===== config.mk =====
export PLATFORM = ihp-sg13g2
export DESIGN_NAME = vga_timing_gen_flat
export DESIGN_NICKNAME = d
export VERILOG_FILES = /design/src/rtl/vga_timing_pkg.sv /design/src/rtl/vga_timing_gen_if.sv /design/src/rtl/vga_phase_ctr.sv /design/src/rtl/vga_timing_gen.sv /design/src/flat_wrapper.sv
export SDC_FILE = /design/constraint.sdc
export NUM_CORES = 1
export LEC_CHECK = 0
export BUFFER_PORTS_ARGS = -buffer_cell sg13g2_buf_2
export CAP_MARGIN = 20
export CORE_AREA = 24 24 119 122
export CTS_BUF_LIST = sg13g2_buf_4 sg13g2_buf_8
export CTS_CLUSTER_DIAMETER = 200
export DETAILED_ROUTE_END_ITERATION = 8
export DIE_AREA = 0 0 143 146
export PLACE_DENSITY = 0.69
export SETUP_SLACK_MARGIN = 0.5
export SYNTH_ARGS = -nofsm -noshare
export SYNTH_HDL_FRONTEND = slang
export SYNTH_SLANG_ARGS = --single-unit

===== constraint.sdc =====
create_clock -name clk -period 1.58 [get_ports clk]
set_clock_uncertainty 0.2 [all_clocks]
set_input_delay 0.079 -clock clk [delete_from_list [all_inputs] [get_ports clk]]
set_output_delay 0.079 -clock clk [all_outputs]
set_load 0.03 [all_outputs]

===== src/rtl/vga_timing_pkg.sv =====
// -----------------------------------------------------------------------------
// vga_timing_pkg
// Shared definitions for the VGA raster timing generator:
//   - default 640x480@60 Hz timing constants (in pixels / lines)
//   - derived horizontal and vertical totals
//   - counter width and the largest total that width can hold
//   - phase enum used by both the horizontal and vertical phase FSMs
//   - sync_level(): maps a phase to the hsync/vsync pin level
// -----------------------------------------------------------------------------
package vga_timing_pkg;

  localparam int unsigned CLK_DIV_DEF  = 4;
  localparam int unsigned H_ACTIVE_DEF = 640;
  localparam int unsigned H_FP_DEF     = 16;
  localparam int unsigned H_SYNC_DEF   = 96;
  localparam int unsigned H_BP_DEF     = 48;
  localparam int unsigned V_ACTIVE_DEF = 480;
  localparam int unsigned V_FP_DEF     = 10;
  localparam int unsigned V_SYNC_DEF   = 2;
  localparam int unsigned V_BP_DEF     = 33;
  localparam bit          SYNC_POL_DEF = 1'b0;

  localparam int unsigned H_TOTAL_DEF = H_ACTIVE_DEF + H_FP_DEF + H_SYNC_DEF + H_BP_DEF;
  localparam int unsigned V_TOTAL_DEF = V_ACTIVE_DEF + V_FP_DEF + V_SYNC_DEF + V_BP_DEF;

  // Position counters are 10 bits wide, so a total may not exceed 1024.
  localparam int unsigned CNT_W         = 10;
  localparam int unsigned CNT_MAX_TOTAL = 1024;

  typedef enum logic [1:0] {
    PH_ACT  = 2'd0,
    PH_FP   = 2'd1,
    PH_SYNC = 2'd2,
    PH_BP   = 2'd3
  } phase_e;

  // Sync pin level for a given phase: asserted level only during SYNC.
  function automatic logic sync_level(input phase_e ph, input logic pol);
    logic lvl;
    if (ph == PH_SYNC) begin
      lvl = pol;
    end else begin
      lvl = ~pol;
    end
    return lvl;
  endfunction

endpackage


===== src/rtl/vga_timing_gen_if.sv =====
// -----------------------------------------------------------------------------
// vga_timing_gen_if
// Pixel-coordinate interface between the timing generator (master) and the
// pixel colour generator (slave).
//   pclk_en     one-clk pulse per pixel period
//   h_cnt/v_cnt current pixel position
//   valid       pixel lies in the visible area
//   hsync/vsync connector sync levels
//   line_start  high for the whole pixel period of h_cnt==0
//   frame_start high for the whole pixel period of h_cnt==0 && v_cnt==0
//   frame_cnt   8-bit frame counter, present only with VGA_FRAME_CNT_EN
// -----------------------------------------------------------------------------
interface vga_timing_gen_if;
  import vga_timing_pkg::*;

  logic             pclk_en;
  logic [CNT_W-1:0] h_cnt;
  logic [CNT_W-1:0] v_cnt;
  logic             valid;
  logic             hsync;
  logic             vsync;
  logic             line_start;
  logic             frame_start;
`ifdef VGA_FRAME_CNT_EN
  logic [7:0]       frame_cnt;
`endif

  modport master (
    output pclk_en, h_cnt, v_cnt, valid, hsync, vsync, line_start, frame_start
`ifdef VGA_FRAME_CNT_EN
    , frame_cnt
`endif
  );

  modport slave (
    input pclk_en, h_cnt, v_cnt, valid, hsync, vsync, line_start, frame_start
`ifdef VGA_FRAME_CNT_EN
    , frame_cnt
`endif
  );

endinterface


===== src/rtl/vga_phase_ctr.sv =====
// -----------------------------------------------------------------------------
// vga_phase_ctr
// Generic position counter plus ACT/FP/SYNC/BP phase FSM for one raster axis.
// The counter runs 0..TOTAL-1 and the phase register changes on exactly the
// step that moves the counter across a phase boundary, so cnt and phase always
// describe the same position.
// Ports:
//   clk        system clock
//   rst_n      synchronous active-low reset (counter 0, phase ACT)
//   i_step     advance one position on this clk
//   i_wrap_out allow the wrap pulse to be forwarded on o_wrap
//   o_cnt      current position
//   o_phase    current phase
//   o_wrap     combinational: this step takes the counter from TOTAL-1 to 0
// -----------------------------------------------------------------------------
module vga_phase_ctr
  import vga_timing_pkg::*;
#(
  parameter int unsigned ACTIVE = H_ACTIVE_DEF,
  parameter int unsigned FP     = H_FP_DEF,
  parameter int unsigned SYNC   = H_SYNC_DEF,
  parameter int unsigned BP     = H_BP_DEF
) (
  input  logic             clk,
  input  logic             rst_n,
  input  logic             i_step,
  input  logic             i_wrap_out,
  output logic [CNT_W-1:0] o_cnt,
  output phase_e           o_phase,
  output logic             o_wrap
);

  localparam int unsigned TOTAL = ACTIVE + FP + SYNC + BP;

  // Last position of each phase; the phase moves on when a step leaves it.
  localparam logic [CNT_W-1:0] END_ACT  = CNT_W'(ACTIVE - 1);
  localparam logic [CNT_W-1:0] END_FP   = CNT_W'(ACTIVE + FP - 1);
  localparam logic [CNT_W-1:0] END_SYNC = CNT_W'(ACTIVE + FP + SYNC - 1);
  localparam logic [CNT_W-1:0] END_BP   = CNT_W'(TOTAL - 1);

  generate
    if (ACTIVE < 1 || FP < 1 || SYNC < 1 || BP < 1) begin : g_bad_phase
      $error("vga_phase_ctr: every phase must be at least one position long");
    end
    if (TOTAL > CNT_MAX_TOTAL) begin : g_bad_total
      $error("vga_phase_ctr: total exceeds the 10-bit counter range");
    end
  endgenerate

  logic [CNT_W-1:0] r_cnt;
  phase_e           r_phase;
  logic             w_at_end;

  assign w_at_end = (r_cnt == END_BP);
  assign o_wrap   = i_step & i_wrap_out & w_at_end;
  assign o_cnt    = r_cnt;
  assign o_phase  = r_phase;

  // Position counter and phase FSM, both advanced only by i_step.
  always_ff @(posedge clk) begin
    if (!rst_n) begin
      r_cnt   <= {CNT_W{1'b0}};
      r_phase <= PH_ACT;
    end else if (i_step) begin
      if (w_at_end) begin
        r_cnt <= {CNT_W{1'b0}};
      end else begin
        r_cnt <= r_cnt + {{(CNT_W-1){1'b0}}, 1'b1};
      end
      case (r_phase)
        PH_ACT: begin
          if (r_cnt == END_ACT) r_phase <= PH_FP;
          else                  r_phase <= PH_ACT;
        end
        PH_FP: begin
          if (r_cnt == END_FP) r_phase <= PH_SYNC;
          else                 r_phase <= PH_FP;
        end
        PH_SYNC: begin
          if (r_cnt == END_SYNC) r_phase <= PH_BP;
          else                   r_phase <= PH_SYNC;
        end
        PH_BP: begin
          if (r_cnt == END_BP) r_phase <= PH_ACT;
          else                 r_phase <= PH_BP;
        end
        default: r_phase <= PH_ACT;
      endcase
    end else begin
      r_cnt   <= r_cnt;
      r_phase <= r_phase;
    end
  end

endmodule


===== src/rtl/vga_timing_gen.sv =====
// -----------------------------------------------------------------------------
// vga_timing_gen
// 640x480@60 Hz VGA raster timing from the 100 MHz system clock (defaults).
// A divider makes a one-clk pixel enable every CLK_DIV clks; a horizontal
// vga_phase_ctr steps on it, and a vertical one steps on the horizontal wrap.
// Every output is re-registered from the counter state in one stage, so all
// outputs describe the same pixel and change together, on the clk edge at
// which pclk_en is high.
// Ports:
//   clk    system clock
//   rst_n  synchronous active-low reset
//   o_vga  vga_timing_gen_if.master: pclk_en, h_cnt, v_cnt, valid, hsync,
//          vsync, line_start, frame_start (+ frame_cnt, see below)
// Optional feature: define VGA_FRAME_CNT_EN to add the 8-bit frame_cnt output,
// which counts completed frames since reset (first frame excluded), wrapping.
// -----------------------------------------------------------------------------
module vga_timing_gen
  import vga_timing_pkg::*;
#(
  parameter int unsigned CLK_DIV  = CLK_DIV_DEF,
  parameter int unsigned H_ACTIVE = H_ACTIVE_DEF,
  parameter int unsigned H_FP     = H_FP_DEF,
  parameter int unsigned H_SYNC   = H_SYNC_DEF,
  parameter int unsigned H_BP     = H_BP_DEF,
  parameter int unsigned V_ACTIVE = V_ACTIVE_DEF,
  parameter int unsigned V_FP     = V_FP_DEF,
  parameter int unsigned V_SYNC   = V_SYNC_DEF,
  parameter int unsigned V_BP     = V_BP_DEF,
  parameter bit          SYNC_POL = SYNC_POL_DEF
) (
  input  logic               clk,
  input  logic               rst_n,
  vga_timing_gen_if.master   o_vga
);

  localparam int unsigned H_TOTAL = H_ACTIVE + H_FP + H_SYNC + H_BP;
  localparam int unsigned V_TOTAL = V_ACTIVE + V_FP + V_SYNC + V_BP;
  localparam logic [3:0]  DIV_LAST = 4'(CLK_DIV - 1);

  generate
    if (CLK_DIV < 2 || CLK_DIV > 16) begin : g_bad_div
      $error("vga_timing_gen: CLK_DIV must be in 2..16");
    end
    if (H_TOTAL > CNT_MAX_TOTAL || V_TOTAL > CNT_MAX_TOTAL) begin : g_bad_total
      $error("vga_timing_gen: H_TOTAL and V_TOTAL must not exceed 1024");
    end
  endgenerate

  logic [3:0]       r_div;
  logic             r_pclk_en;
  logic             w_tick;
  logic [CNT_W-1:0] w_h_cnt;
  logic [CNT_W-1:0] w_v_cnt;
  phase_e           w_h_phase;
  phase_e           w_v_phase;
  logic             w_h_wrap;
  logic             w_v_wrap;

  logic [CNT_W-1:0] r_h_cnt;
  logic [CNT_W-1:0] r_v_cnt;
  logic             r_valid;
  logic             r_hsync;
  logic             r_vsync;
  logic             r_line_start;
  logic             r_frame_start;

  // The counters step on the clk where the divider sits at its last value;
  // that is also the clk before pclk_en rises, so the re-registered outputs
  // change exactly on the edge where pclk_en is high.
  assign w_tick = (r_div == DIV_LAST);

  // Pixel-clock divider and its registered enable pulse.
  always_ff @(posedge clk) begin
    if (!rst_n) begin
      r_div     <= 4'd0;
      r_pclk_en <= 1'b0;
    end else begin
      if (w_tick) begin
        r_div <= 4'd0;
      end else begin
        r_div <= r_div + 4'd1;
      end
      r_pclk_en <= w_tick;
    end
  end

  vga_phase_ctr #(
    .ACTIVE (H_ACTIVE),
    .FP     (H_FP),
    .SYNC   (H_SYNC),
    .BP     (H_BP)
  ) u_h_ctr (
    .clk        (clk),
    .rst_n      (rst_n),
    .i_step     (w_tick),
    .i_wrap_out (1'b1),
    .o_cnt      (w_h_cnt),
    .o_phase    (w_h_phase),
    .o_wrap     (w_h_wrap)
  );

  vga_phase_ctr #(
    .ACTIVE (V_ACTIVE),
    .FP     (V_FP),
    .SYNC   (V_SYNC),
    .BP     (V_BP)
  ) u_v_ctr (
    .clk        (clk),
    .rst_n      (rst_n),
    .i_step     (w_h_wrap),
    .i_wrap_out (1'b1),
    .o_cnt      (w_v_cnt),
    .o_phase    (w_v_phase),
    .o_wrap     (w_v_wrap)
  );

  // Output stage: one register layer over the counter state keeps all outputs aligned.
  always_ff @(posedge clk) begin
    if (!rst_n) begin
      r_h_cnt       <= {CNT_W{1'b0}};
      r_v_cnt       <= {CNT_W{1'b0}};
      r_valid       <= 1'b0;
      r_hsync       <= ~SYNC_POL;
      r_vsync       <= ~SYNC_POL;
      r_line_start  <= 1'b0;
      r_frame_start <= 1'b0;
    end else begin
      r_h_cnt       <= w_h_cnt;
      r_v_cnt       <= w_v_cnt;
      r_valid       <= (w_h_phase == PH_ACT) && (w_v_phase == PH_ACT);
      r_hsync       <= sync_level(w_h_phase, SYNC_POL);
      r_vsync       <= sync_level(w_v_phase, SYNC_POL);
      r_line_start  <= (w_h_cnt == {CNT_W{1'b0}});
      r_frame_start <= (w_h_cnt == {CNT_W{1'b0}}) && (w_v_cnt == {CNT_W{1'b0}});
    end
  end

  assign o_vga.pclk_en     = r_pclk_en;
  assign o_vga.h_cnt       = r_h_cnt;
  assign o_vga.v_cnt       = r_v_cnt;
  assign o_vga.valid       = r_valid;
  assign o_vga.hsync       = r_hsync;
  assign o_vga.vsync       = r_vsync;
  assign o_vga.line_start  = r_line_start;
  assign o_vga.frame_start = r_frame_start;

`ifdef VGA_FRAME_CNT_EN
  logic       r_v_wrap_d;
  logic [7:0] r_frame_cnt;

  // Frame counter: the vertical wrap is delayed one clk so the increment lands
  // on the same edge as the frame_start rise; the first frame never wraps in.
  always_ff @(posedge clk) begin
    if (!rst_n) begin
      r_v_wrap_d  <= 1'b0;
      r_frame_cnt <= 8'd0;
    end else begin
      r_v_wrap_d <= w_v_wrap;
      if (r_v_wrap_d) begin
        r_frame_cnt <= r_frame_cnt + 8'd1;
      end else begin
        r_frame_cnt <= r_frame_cnt;
      end
    end
  end

  assign o_vga.frame_cnt = r_frame_cnt;
`else
  logic w_unused_v_wrap;
  assign w_unused_v_wrap = w_v_wrap;
`endif

endmodule

===== src/flat_wrapper.sv =====
// flat-port wrapper written by rule: the top's interface ports become plain ports
module vga_timing_gen_flat import vga_timing_pkg::*;
#(
  parameter int unsigned CLK_DIV  = CLK_DIV_DEF,
  parameter int unsigned H_ACTIVE = H_ACTIVE_DEF,
  parameter int unsigned H_FP     = H_FP_DEF,
  parameter int unsigned H_SYNC   = H_SYNC_DEF,
  parameter int unsigned H_BP     = H_BP_DEF,
  parameter int unsigned V_ACTIVE = V_ACTIVE_DEF,
  parameter int unsigned V_FP     = V_FP_DEF,
  parameter int unsigned V_SYNC   = V_SYNC_DEF,
  parameter int unsigned V_BP     = V_BP_DEF,
  parameter bit          SYNC_POL = SYNC_POL_DEF
)
  (clk, rst_n, o_vga_pclk_en, o_vga_h_cnt, o_vga_v_cnt, o_vga_valid, o_vga_hsync, o_vga_vsync, o_vga_line_start, o_vga_frame_start);
  vga_timing_gen_if o_vga_i ();
  input  logic clk;
  input  logic rst_n;
  output wire logic [$bits(o_vga_i.pclk_en)-1:0] o_vga_pclk_en;
  output wire logic [$bits(o_vga_i.h_cnt)-1:0] o_vga_h_cnt;
  output wire logic [$bits(o_vga_i.v_cnt)-1:0] o_vga_v_cnt;
  output wire logic [$bits(o_vga_i.valid)-1:0] o_vga_valid;
  output wire logic [$bits(o_vga_i.hsync)-1:0] o_vga_hsync;
  output wire logic [$bits(o_vga_i.vsync)-1:0] o_vga_vsync;
  output wire logic [$bits(o_vga_i.line_start)-1:0] o_vga_line_start;
  output wire logic [$bits(o_vga_i.frame_start)-1:0] o_vga_frame_start;
  assign o_vga_pclk_en = o_vga_i.pclk_en;
  assign o_vga_h_cnt = o_vga_i.h_cnt;
  assign o_vga_v_cnt = o_vga_i.v_cnt;
  assign o_vga_valid = o_vga_i.valid;
  assign o_vga_hsync = o_vga_i.hsync;
  assign o_vga_vsync = o_vga_i.vsync;
  assign o_vga_line_start = o_vga_i.line_start;
  assign o_vga_frame_start = o_vga_i.frame_start;
  vga_timing_gen #(.CLK_DIV(CLK_DIV), .H_ACTIVE(H_ACTIVE), .H_FP(H_FP), .H_SYNC(H_SYNC), .H_BP(H_BP), .V_ACTIVE(V_ACTIVE), .V_FP(V_FP), .V_SYNC(V_SYNC), .V_BP(V_BP), .SYNC_POL(SYNC_POL)) u_core (.clk(clk), .rst_n(rst_n), .o_vga(o_vga_i));
endmodule

* After elaboration in Yosys (flattened, before gate mapping)
Index checks and enable logic that the tools add are counted.
** Cells by class
- Bitwise gates (word level) :: 2
- Multiplexer cells :: 14
- Reductions and logical operators :: 7
- Equal/unequal tests :: 15
- $add $sub $neg :: 3
** Operator list (count)
- $eq A10 B10 Y1 const B :: 5
- $eq A10 B9 Y1 const B :: 3
- $add A10 B1 Y10 const B :: 2
- $logic_not A10 Y1 :: 2
- $mux W10 :: 2
- $pmux W2 S4 :: 2
- $eq A2 B2 Y1 const B :: 4
- $mux W2 :: 4
- $mux W1 :: 6
- $add A4 B1 Y4 const B :: 1
- $eq A2 B1 Y1 const B :: 2
- $eq A4 B2 Y1 const B :: 1
- $logic_not A2 Y1 :: 2
- $logic_and A1 B1 Y1 :: 2
- $reduce_or A2 Y1 :: 1
- $and A1 B1 Y1 :: 1
- $not A1 Y1 :: 1
** Storage, ports and cells
- Logic and storage cells :: 54
- Input bits :: 2
- Register bits after elaboration :: 54
- Output and inout bits :: 26

* Longest topological paths before layout
Gate-level depths: netlist of the first run.
- Word-level depth :: 3
- Depth in mapped cells :: 6
- Depth with buffers taken out :: 5

* Modules after synthesis
From an unflattened synthesis of the first run, not the netlist that was laid out.
** Unflattened totals
- Cell total of the unflattened synthesis :: 235
- Area, all modules :: 4468.8 µm²
** Modules (own cells, without submodules)
- vga_timing_gen :: times used 1, cells an instance 79, seq. area each 1469.7 µm², area each 1950.5 µm²
- vga_phase_ctr at u_core.u_v_ctr :: times used 1, cells an instance 81, seq. area each 587.9 µm², area each 1288.2 µm²
- vga_phase_ctr at u_core.u_h_ctr :: times used 1, cells an instance 75, seq. area each 587.9 µm², area each 1230.0 µm²

* Least setup slack after synthesis of the first run
Ideal clock, no wire load.
- Path kind :: register to register
- Start :: register u_core.u_h_ctr.r_cnt[1], in the netlist u_core.u_h_ctr.o_cnt[1]
- End :: register u_core.u_v_ctr.r_cnt[8], in the netlist u_core.u_v_ctr.o_cnt[8]
- Data arrival time :: 1.130 ns
- Path buffers :: 1
- Setup time :: 0.122 ns
- Cell stages (with the launch flop) :: 7
- Clock period less this slack :: 1.452 ns
- Path slack :: 0.128 ns
- Data required time :: 1.258 ns
- Cells stage by stage :: dfrbpq_1 -> nand4_1 -> nor4_2 -> buf_8 -> nand3_1 -> nor2_1 -> mux2_1
** On the way
- Word-level cells in the longest chain between the ends :: 2
** Ends and longest elaborated chain
- start, declared :: RTL line vga_phase_ctr.sv:50 : logic [CNT_W-1:0] r_cnt;
- start signal, assigned :: RTL line vga_phase_ctr.sv:62 : r_cnt <= {CNT_W{1'b0}};
- start signal, assigned :: RTL line vga_phase_ctr.sv:66 : r_cnt <= {CNT_W{1'b0}};
- start signal, assigned :: RTL line vga_phase_ctr.sv:68 : r_cnt <= r_cnt + {{(CNT_W-1){1'b0}}, 1'b1};
- $eq A10 B10 Y1 :: RTL line vga_phase_ctr.sv:54 : assign w_at_end = (r_cnt == END_BP);
- $and A1 B1 Y1 :: RTL line vga_phase_ctr.sv:55 : assign o_wrap = i_step & i_wrap_out & w_at_end;
- end signal, assigned :: RTL line vga_phase_ctr.sv:62
- end signal, assigned :: RTL line vga_phase_ctr.sv:66
- end signal, assigned :: RTL line vga_phase_ctr.sv:68
- end, declared :: RTL line vga_phase_ctr.sv:50
No other way between the ends.
A chain may end at the register's enable or synchronous reset.

* Final worst setup path of the first run
- Start :: register u_core.u_h_ctr.r_cnt[1], in the netlist u_core.u_h_ctr.o_cnt[1]
- End :: register u_core.u_v_ctr.r_cnt[9], in the netlist u_core.u_v_ctr.o_cnt[9]
The elaborated chain is that of the path after synthesis.

==> flow_summary_export.csv, run 1 <==
group,metric,value,unit
status,status,"completed",
sta,fmax,0.714,GHz
floorplan,die_h,146,um
clock_network,path_clk_slew,60,ps
detailed_routing,drt_wl_total,8070,um
yosys,ys_seq_elements,54,
critical_path,r2r_end,"u_core.u_v_ctr.o_cnt[9]",
detailed_routing,drt-pass1-iter-count,4,
global_route,antenna_found_initial,0,
global_route,track_usage,5.35,%
global_route,grt_pass1_vias,2028,
floorplan,fp.coreArea,8940,um2
power_and_ir_drop,p_switching,0.349,mW
floorplan,rows,25,
detailed_routing,wl_metal2,4350,um
yosys,syn_area_per_cell,18.6,um2
power_and_ir_drop,power_frac_clock,21.2,%
critical_path,max_stage_delay,200,ps
yosys,syn_area,4410,um2
finish,syn_to_final_growth,32.1,%
critical_path,worstPathMaxFanout,5,
critical_path,cp-start-kind,"register",
placed_design,place.gp.congestion,0.466,
finish,antenna_cells,0,
power_and_ir_drop,ir_drop,6.43,mV
yosys,synthTopCellsByArea,"dfrbpq_1 (60%), nor2_1 (4.8%), and2_1 (4.5%), nand3_1 (3.7%), xor2_1 (2.6%)",
global_route,grt_pass1_wl,12600,um
global_route,grt_max_degree,9,
worst_hold_path,hold_class,"primary input to register",
critical_path,cp-end-kind,"register",
clock_network,clock-sinks,54,
yosys,yosysTopAreaCell,"dfrbpq_1",
sta,setup_viol,0,
critical_path,path_cells,"nand4_1, nor4_2, buf_4, buf_1, nand2_2, buf_8, a22oi_1, o21ai_1",
finish,drive_gt1_share,22.3,%
floorplan,dieArea,20900,um2
sta,rsz0062_at_grt,"true",
sta,holdWs,48.0,ps
sta,tns,0,ps
sta,tightest_slew,179,ps
clock_network,htree_levels,3,
floorplan,start_util,49.4,%
critical_path,rrSetupSlack,180,ps
sta,drv_fanout,0,
detailed_routing,wl_per_cell,20.9,um
floorplan,nWellTaps,0,
flow_run,drv_cap,0,
detailed_routing,via_per_inst,5.38,
yosys,ys.warnings.count,1,
sta,post-route-min-period,1400,ps
critical_path,reg2reg_from,"u_core.u_h_ctr.o_cnt[1]",
sta,hold_viol,0,
clock_network,clk_path_buf_depth,2,
floorplan,chipWidth,143,um
sta,slew_headroom,92.8,%
worst_hold_path,whs_endpoint,"u_core.u_v_ctr.o_cnt[8]",
detailed_routing,drt_drc_violations_left,0,
critical_path,rr_worst_depth,8,
clock_network,cts_tree,"built",
detailed_routing,metal3WireLength,3310,um
power_and_ir_drop,internal_power,2.09,mW
worst_hold_path,hp-start,"rst_n",
critical_path,slowest_stage,"dfrbpq_2",
power_and_ir_drop,p_sw_share,14.3,%
placed_design,port_buffers,27,
clock_network,ctsRootBufferMaster,"buf_4",
clock_network,cts-buffers-inserted,9,
power_and_ir_drop,pwr-share-comb,3.0,%
finish,final_nets,383,
critical_path,critPathRequiredTime,1500,ps
detailed_routing,dr_wl_metal4,411,um
detailed_routing,drt_iter0_markers,183,
clock_network,clk_latency,230,ps
yosys,ys_seq_area_share,60.0,%
finish,postLayoutCoreUtil,65.2,%
global_route,grt-ovfl-total,0,
power_and_ir_drop,cellPowerDensity,419,nW/um2
power_and_ir_drop,p_leak,223,nW
yosys,synth_flop_cell,"dfrbpq_1",
yosys,synth_cell_type_count,31,
critical_path,cp_data_arrival_time,1320,ps
detailed_routing,ant_nets,0,
yosys,synthCells,237,
floorplan,ios,28,
sta,slew_viol_final,0,
placed_design,hpwlAfterDp,5600,um
critical_path,critPathKind,"register to register",
sta,finalCritPeriodShare,88.7,%
detailed_routing,dr_total_vias,2076,
power_and_ir_drop,seqPwrFrac,75.8,%
worst_hold_path,worstHoldPathCells,4,
yosys,synth_top_area_share,60.0,%
through the flow:
stage	setup slack [ps]	instances	cell area (um2)	power [mW]
final	179	386	5830	2.44
after global routing	87.9	386	5830	2.53
after CTS	185	373	5650	2.46
after detailed placement	73.7	332	5140	1.94
after global placement	119	332	5140	1.94
after floorplan	157	290	4810	1.92
power by group through the flow:
stage | Clock, mW | Combinational [mW] | Sequential [mW]
after floorplan | 0 | 0.0362 | 1.89
after global placement | 0 | 0.0599 | 1.88
after detailed placement | 0 | 0.0598 | 1.88
after CTS | 0.541 | 0.0690 | 1.85
after global routing | 0.593 | 0.0833 | 1.85
final | 0.518 | 0.0736 | 1.85
flip-flops by register name, summed over array words and instances (netlist names), 2 cells and up:
register	count
u_core.r_div	4
u_core.u_h_ctr.o_phase	2
u_core.u_h_ctr.o_cnt	10
u_core.u_v_ctr.o_phase	2
u_core.o_vga.v_cnt	10
u_core.o_vga.h_cnt	10
u_core.u_v_ctr.o_cnt	10
synthesized netlist by cell type (4+ instances only):
cell and n:
nor3_1 5, o21ai_1 11, nand2b_1 6, xnor2_1 6, nand2_1 15, and2_1 22, a21oi_1 5, dfrbpq_1 54
nand3_1 18, nor4_1 8, nand4_1 8, inv_1 9, xor2_1 8, nor2_1 29, a22oi_1 5, buf_1 4
cells in the final DEF (no fill, tap or decap), types with 8 or more instances in the layout:
cell type	n
nand2_1	10
and2_1	20
tiehi	54
buf_4	10
inv_1	16
nand3_1	18
dfrbpq_1	42
buf_2	38
nor2_1	27
xor2_1	8
o21ai_1	11
buf_1	40
nand4_1	8
dfrbpq_2	12
worst max path at each step:
stage / from / end / slack (ps) / cells after the start
floorplan: u_core.u_h_ctr.o_cnt[2] / u_core.u_v_ctr.o_cnt[8] / 160 / 6
global placement: u_core.u_v_ctr.o_cnt[5] / u_core.u_v_ctr.o_cnt[9] / 120 / 5
CTS: u_core.u_h_ctr.o_cnt[3] / u_core.u_v_ctr.o_cnt[6] / 180 / 7
finish: u_core.u_h_ctr.o_cnt[1] / u_core.u_v_ctr.o_cnt[9] / 180 / 8
detailed placement: u_core.u_v_ctr.o_cnt[5] / u_core.u_v_ctr.o_cnt[9] / 70 / 5
global route: u_core.u_h_ctr.o_cnt[1] / u_core.u_v_ctr.o_cnt[6] / 90 / 7
what timing repair did:
item	in CTS	in global routing
setup endpoints to repair	26	39
resized for setup	19	22
gates cloned	0	0
pin swaps	18	19
hold buffers	5	0
setup buffers	20	13
endpoints found under the hold margin	12	0
metal layers:
layer / vias to the layer above / track usage (%) / share of wire, %
Metal4: 0 / 0.0870 / 5.1
Metal2: 899 / 14.0 / 54
Metal3: 76 / 7.94 / 41
Metal1: 1101 / - / -
Metal5: - / 0 / 0
worst max-delay path, delay by kind of cell (launching register included):
family | cells | cell delay, ps
buffers and inverters | 3 | 320
AND/OR/NAND/NOR | 3 | 380
flip-flops | 1 | 200
AO/OA/AOI/OAI | 2 | 190
layout make-up:
type / instances / area (um2)
Tie cell: 54 / 392
Timing Repair Buffer: 88 / 824
Sequential cell: 54 / 2670
Multi-Input combinational cell: 165 / 1730
Clock inverter: 7 / 38.1
Clock buffer: 9 / 131
Inverter: 9 / 49.0
Fill cell: 447 / 3110
cell families after synthesis:
family / count (synthesis) / synth area share (%)
simple gates: 127 / 26.6
flops: 54 / 60.0
compound gates: 22 / 4.85
buf+inv: 17 / 3.04
xor+xnor: 14 / 4.61
mux: 2 / 0.822
other cells: 1 / 0.164
(Power assumes the default switching activity.)
==> run 2, diff against run 1 <==
- CELL_PAD_IN_SITES_DETAIL_PLACEMENT: unset -> 1
- CELL_PAD_IN_SITES_GLOBAL_PLACEMENT: unset -> 1
- CORE_AREA: 24 24 119 122 -> 24 24 121 124
- DIE_AREA: 0 0 143 146 -> 0 0 145 148
- PLACE_DENSITY: 0.69 -> 0.79
==> flow_summary_export.csv, run 2 (same netlist as run 1, synthesis figures left out) <==
group,metric,value,unit
status,status,"completed",
finish,antenna_cells,0,
finish,postLayoutCoreUtil,63.1,%
clock_network,path_clk_slew,60,ps
power_and_ir_drop,p_sw_share,14.9,%
sta,tns,0,ps
critical_path,worstPathMaxFanout,5,
sta,fmax,0.707,GHz
floorplan,nWellTaps,0,
critical_path,critPathRequiredTime,1500,ps
critical_path,cp-end-kind,"register",
clock_network,clock-sinks,54,
placed_design,hpwlAfterDp,6350,um
worst_hold_path,whs_endpoint,"u_core.u_v_ctr.o_cnt[3]",
sta,hold_viol,0,
critical_path,cp_data_arrival_time,1330,ps
detailed_routing,drt-pass1-iter-count,4,
sta,finalCritPeriodShare,89.5,%
global_route,grt_pass1_vias,2181,
clock_network,clk_path_buf_depth,2,
finish,syn_to_final_growth,31.0,%
critical_path,cp-start-kind,"register",
critical_path,rr_worst_depth,7,
finish,fin_area,5780,um2
worst_hold_path,worstHoldPathCells,4,
sta,setup_viol,0,
power_and_ir_drop,internal_power,2.09,mW
sta,slew_headroom,92.9,%
detailed_routing,ant_nets,0,
finish,final_cell_mix,"tiehi (54), dfrbpq_1 (48), buf_2 (35), buf_1 (34), nor2_1 (27)",
power_and_ir_drop,power_frac_clock,21.7,%
floorplan,dieArea,21500,um2
sta,drv_fanout,0,
finish,layoutNonFillerInstCount,379,
worst_hold_path,hp-start,"rst_n",
floorplan,die_h,148,um
power_and_ir_drop,seqPwrFrac,75.2,%
power_and_ir_drop,cellPowerDensity,426,nW/um2
placed_design,port_buffers,27,
power_and_ir_drop,p_leak,196,nW
sta,post-route-min-period,1410,ps
detailed_routing,drt_wl_total,9190,um
clock_network,cts-buffers-inserted,9,
sta,rsz0062_at_grt,"true",
clock_network,cts_tree,"built",
floorplan,fp.coreArea,9160,um2
global_route,grt_pass1_wl,14400,um
clock_network,clk_latency,240,ps
finish,layout_commonest_cell,"tiehi",
detailed_routing,dr_total_vias,2053,
global_route,grt_max_degree,9,
flow_run,drv_cap,0,
global_route,track_usage,5.97,%
floorplan,rows,25,
critical_path,critPathKind,"register to register",
sta,holdWs,25.9,ps
power_and_ir_drop,pwr-share-comb,3.1,%
clock_network,ctsRootBufferMaster,"buf_4",
placed_design,dp.cells,336,
sta,slew_viol_final,0,
placed_design,place.gp.congestion,0.490,
clock_network,htree_levels,3,
detailed_routing,wl_per_cell,24.3,um
global_route,grt-ovfl-total,0,
critical_path,rrSetupSlack,170,ps
sta,tightest_slew,179,ps
floorplan,chipWidth,145,um
global_route,antenna_found_initial,0,
finish,final_nets,376,
floorplan,start_util,48.2,%
power_and_ir_drop,ir_drop,2.90,mV
finish,drive_gt1_share,20.8,%
placed_design,placed_area,5170,um2
worst_hold_path,hold_class,"primary input to register",
detailed_routing,drt_iter0_markers,152,
critical_path,r2r_end,"u_core.u_v_ctr.o_cnt[9]",
critical_path,reg2reg_from,"u_core.u_h_ctr.o_cnt[1]",
floorplan,ios,28,
power_and_ir_drop,p_switching,0.367,mW
detailed_routing,drt_drc_violations_left,0,
detailed_routing,via_per_inst,5.42,
==> run 2: cell types whose count changed in the layout (fill, tap and decap cells not counted), sizes merged <==
cell,delta
dlygate4sd2,-1
buf,-6
==> run 2: power by group through the flow <==
stage	Clock [mW]	Combinational [mW]	Sequential, mW
6_report	0.533	0.0767	1.85
5_1_grt	0.598	0.0859	1.85
4_1_cts	0.542	0.0702	1.85
3_5_place_dp	0	0.0606	1.88
3_3_place_gp	0	0.0600	1.88
2_1_floorplan	0	0.0362	1.89
==> run 2: cell type report <==
class | instances | area, um2
Clock buffer | 9 | 131
Clock inverter | 7 | 38.1
Fill cell | 616 | 3380
Inverter | 9 | 49.0
Multi-Input combinational cell | 165 | 1730
Sequential cell | 54 | 2660
Tie cell | 54 | 392
Timing Repair Buffer | 81 | 782
==> run 2: worst max-delay path by stage <==
stage / startpoint / slack [ps] / to / cells after the start
4_1_cts: u_core.u_h_ctr.o_cnt[3] / 200 / u_core.u_v_ctr.o_cnt[9] / 7
2_1_floorplan: u_core.u_h_ctr.o_cnt[2] / 160 / u_core.u_v_ctr.o_cnt[8] / 6
3_5_place_dp: u_core.u_h_ctr.o_cnt[2] / 90 / u_core.u_v_ctr.o_cnt[4] / 6
5_1_grt: u_core.u_h_ctr.o_cnt[1] / 70 / u_core.u_h_ctr.o_cnt[8] / 7
3_3_place_gp: u_core.u_v_ctr.o_cnt[5] / 140 / u_core.u_v_ctr.o_cnt[9] / 5
6_report: u_core.u_h_ctr.o_cnt[1] / 170 / u_core.u_v_ctr.o_cnt[9] / 7
==> run 2: worst max-delay path: stages, from the launching register on <==
cell and delay (ps):
dfrbpq_2 200, nand4_1 190, nor4_2 140, buf_4 160, nand3_1 90, buf_2 110
or4_1 160, o21ai_1 50
==> run 2: per-layer routing <==
metal	up-vias	track usage (%)	routed length, um
Metal5	-	0	0
Metal3	41	8.74	3810
Metal4	0	0.237	245
Metal1	1084	-	-
Metal2	928	15.9	5140
==> run 2: metrics by stage <==
| stage | power, mW | setup slack (ps) |
|---|---|---|
| floorplan | 1.92 | 157 |
| global placement | 1.94 | 136 |
| detailed placement | 1.94 | 87.6 |
| CTS | 2.46 | 203 |
| global route | 2.53 | 71.0 |
| finish | 2.46 | 165 |
==> run 2: timing repair <==
action / 4_1_cts / 5_1_grt
hold buffers: 4 / 0
hold endpoints to repair: 11 / 0
resized for setup: 17 / 16
setup endpoints to repair: 27 / 26
pin swaps: 14 / 16
setup buffers: 17 / 6
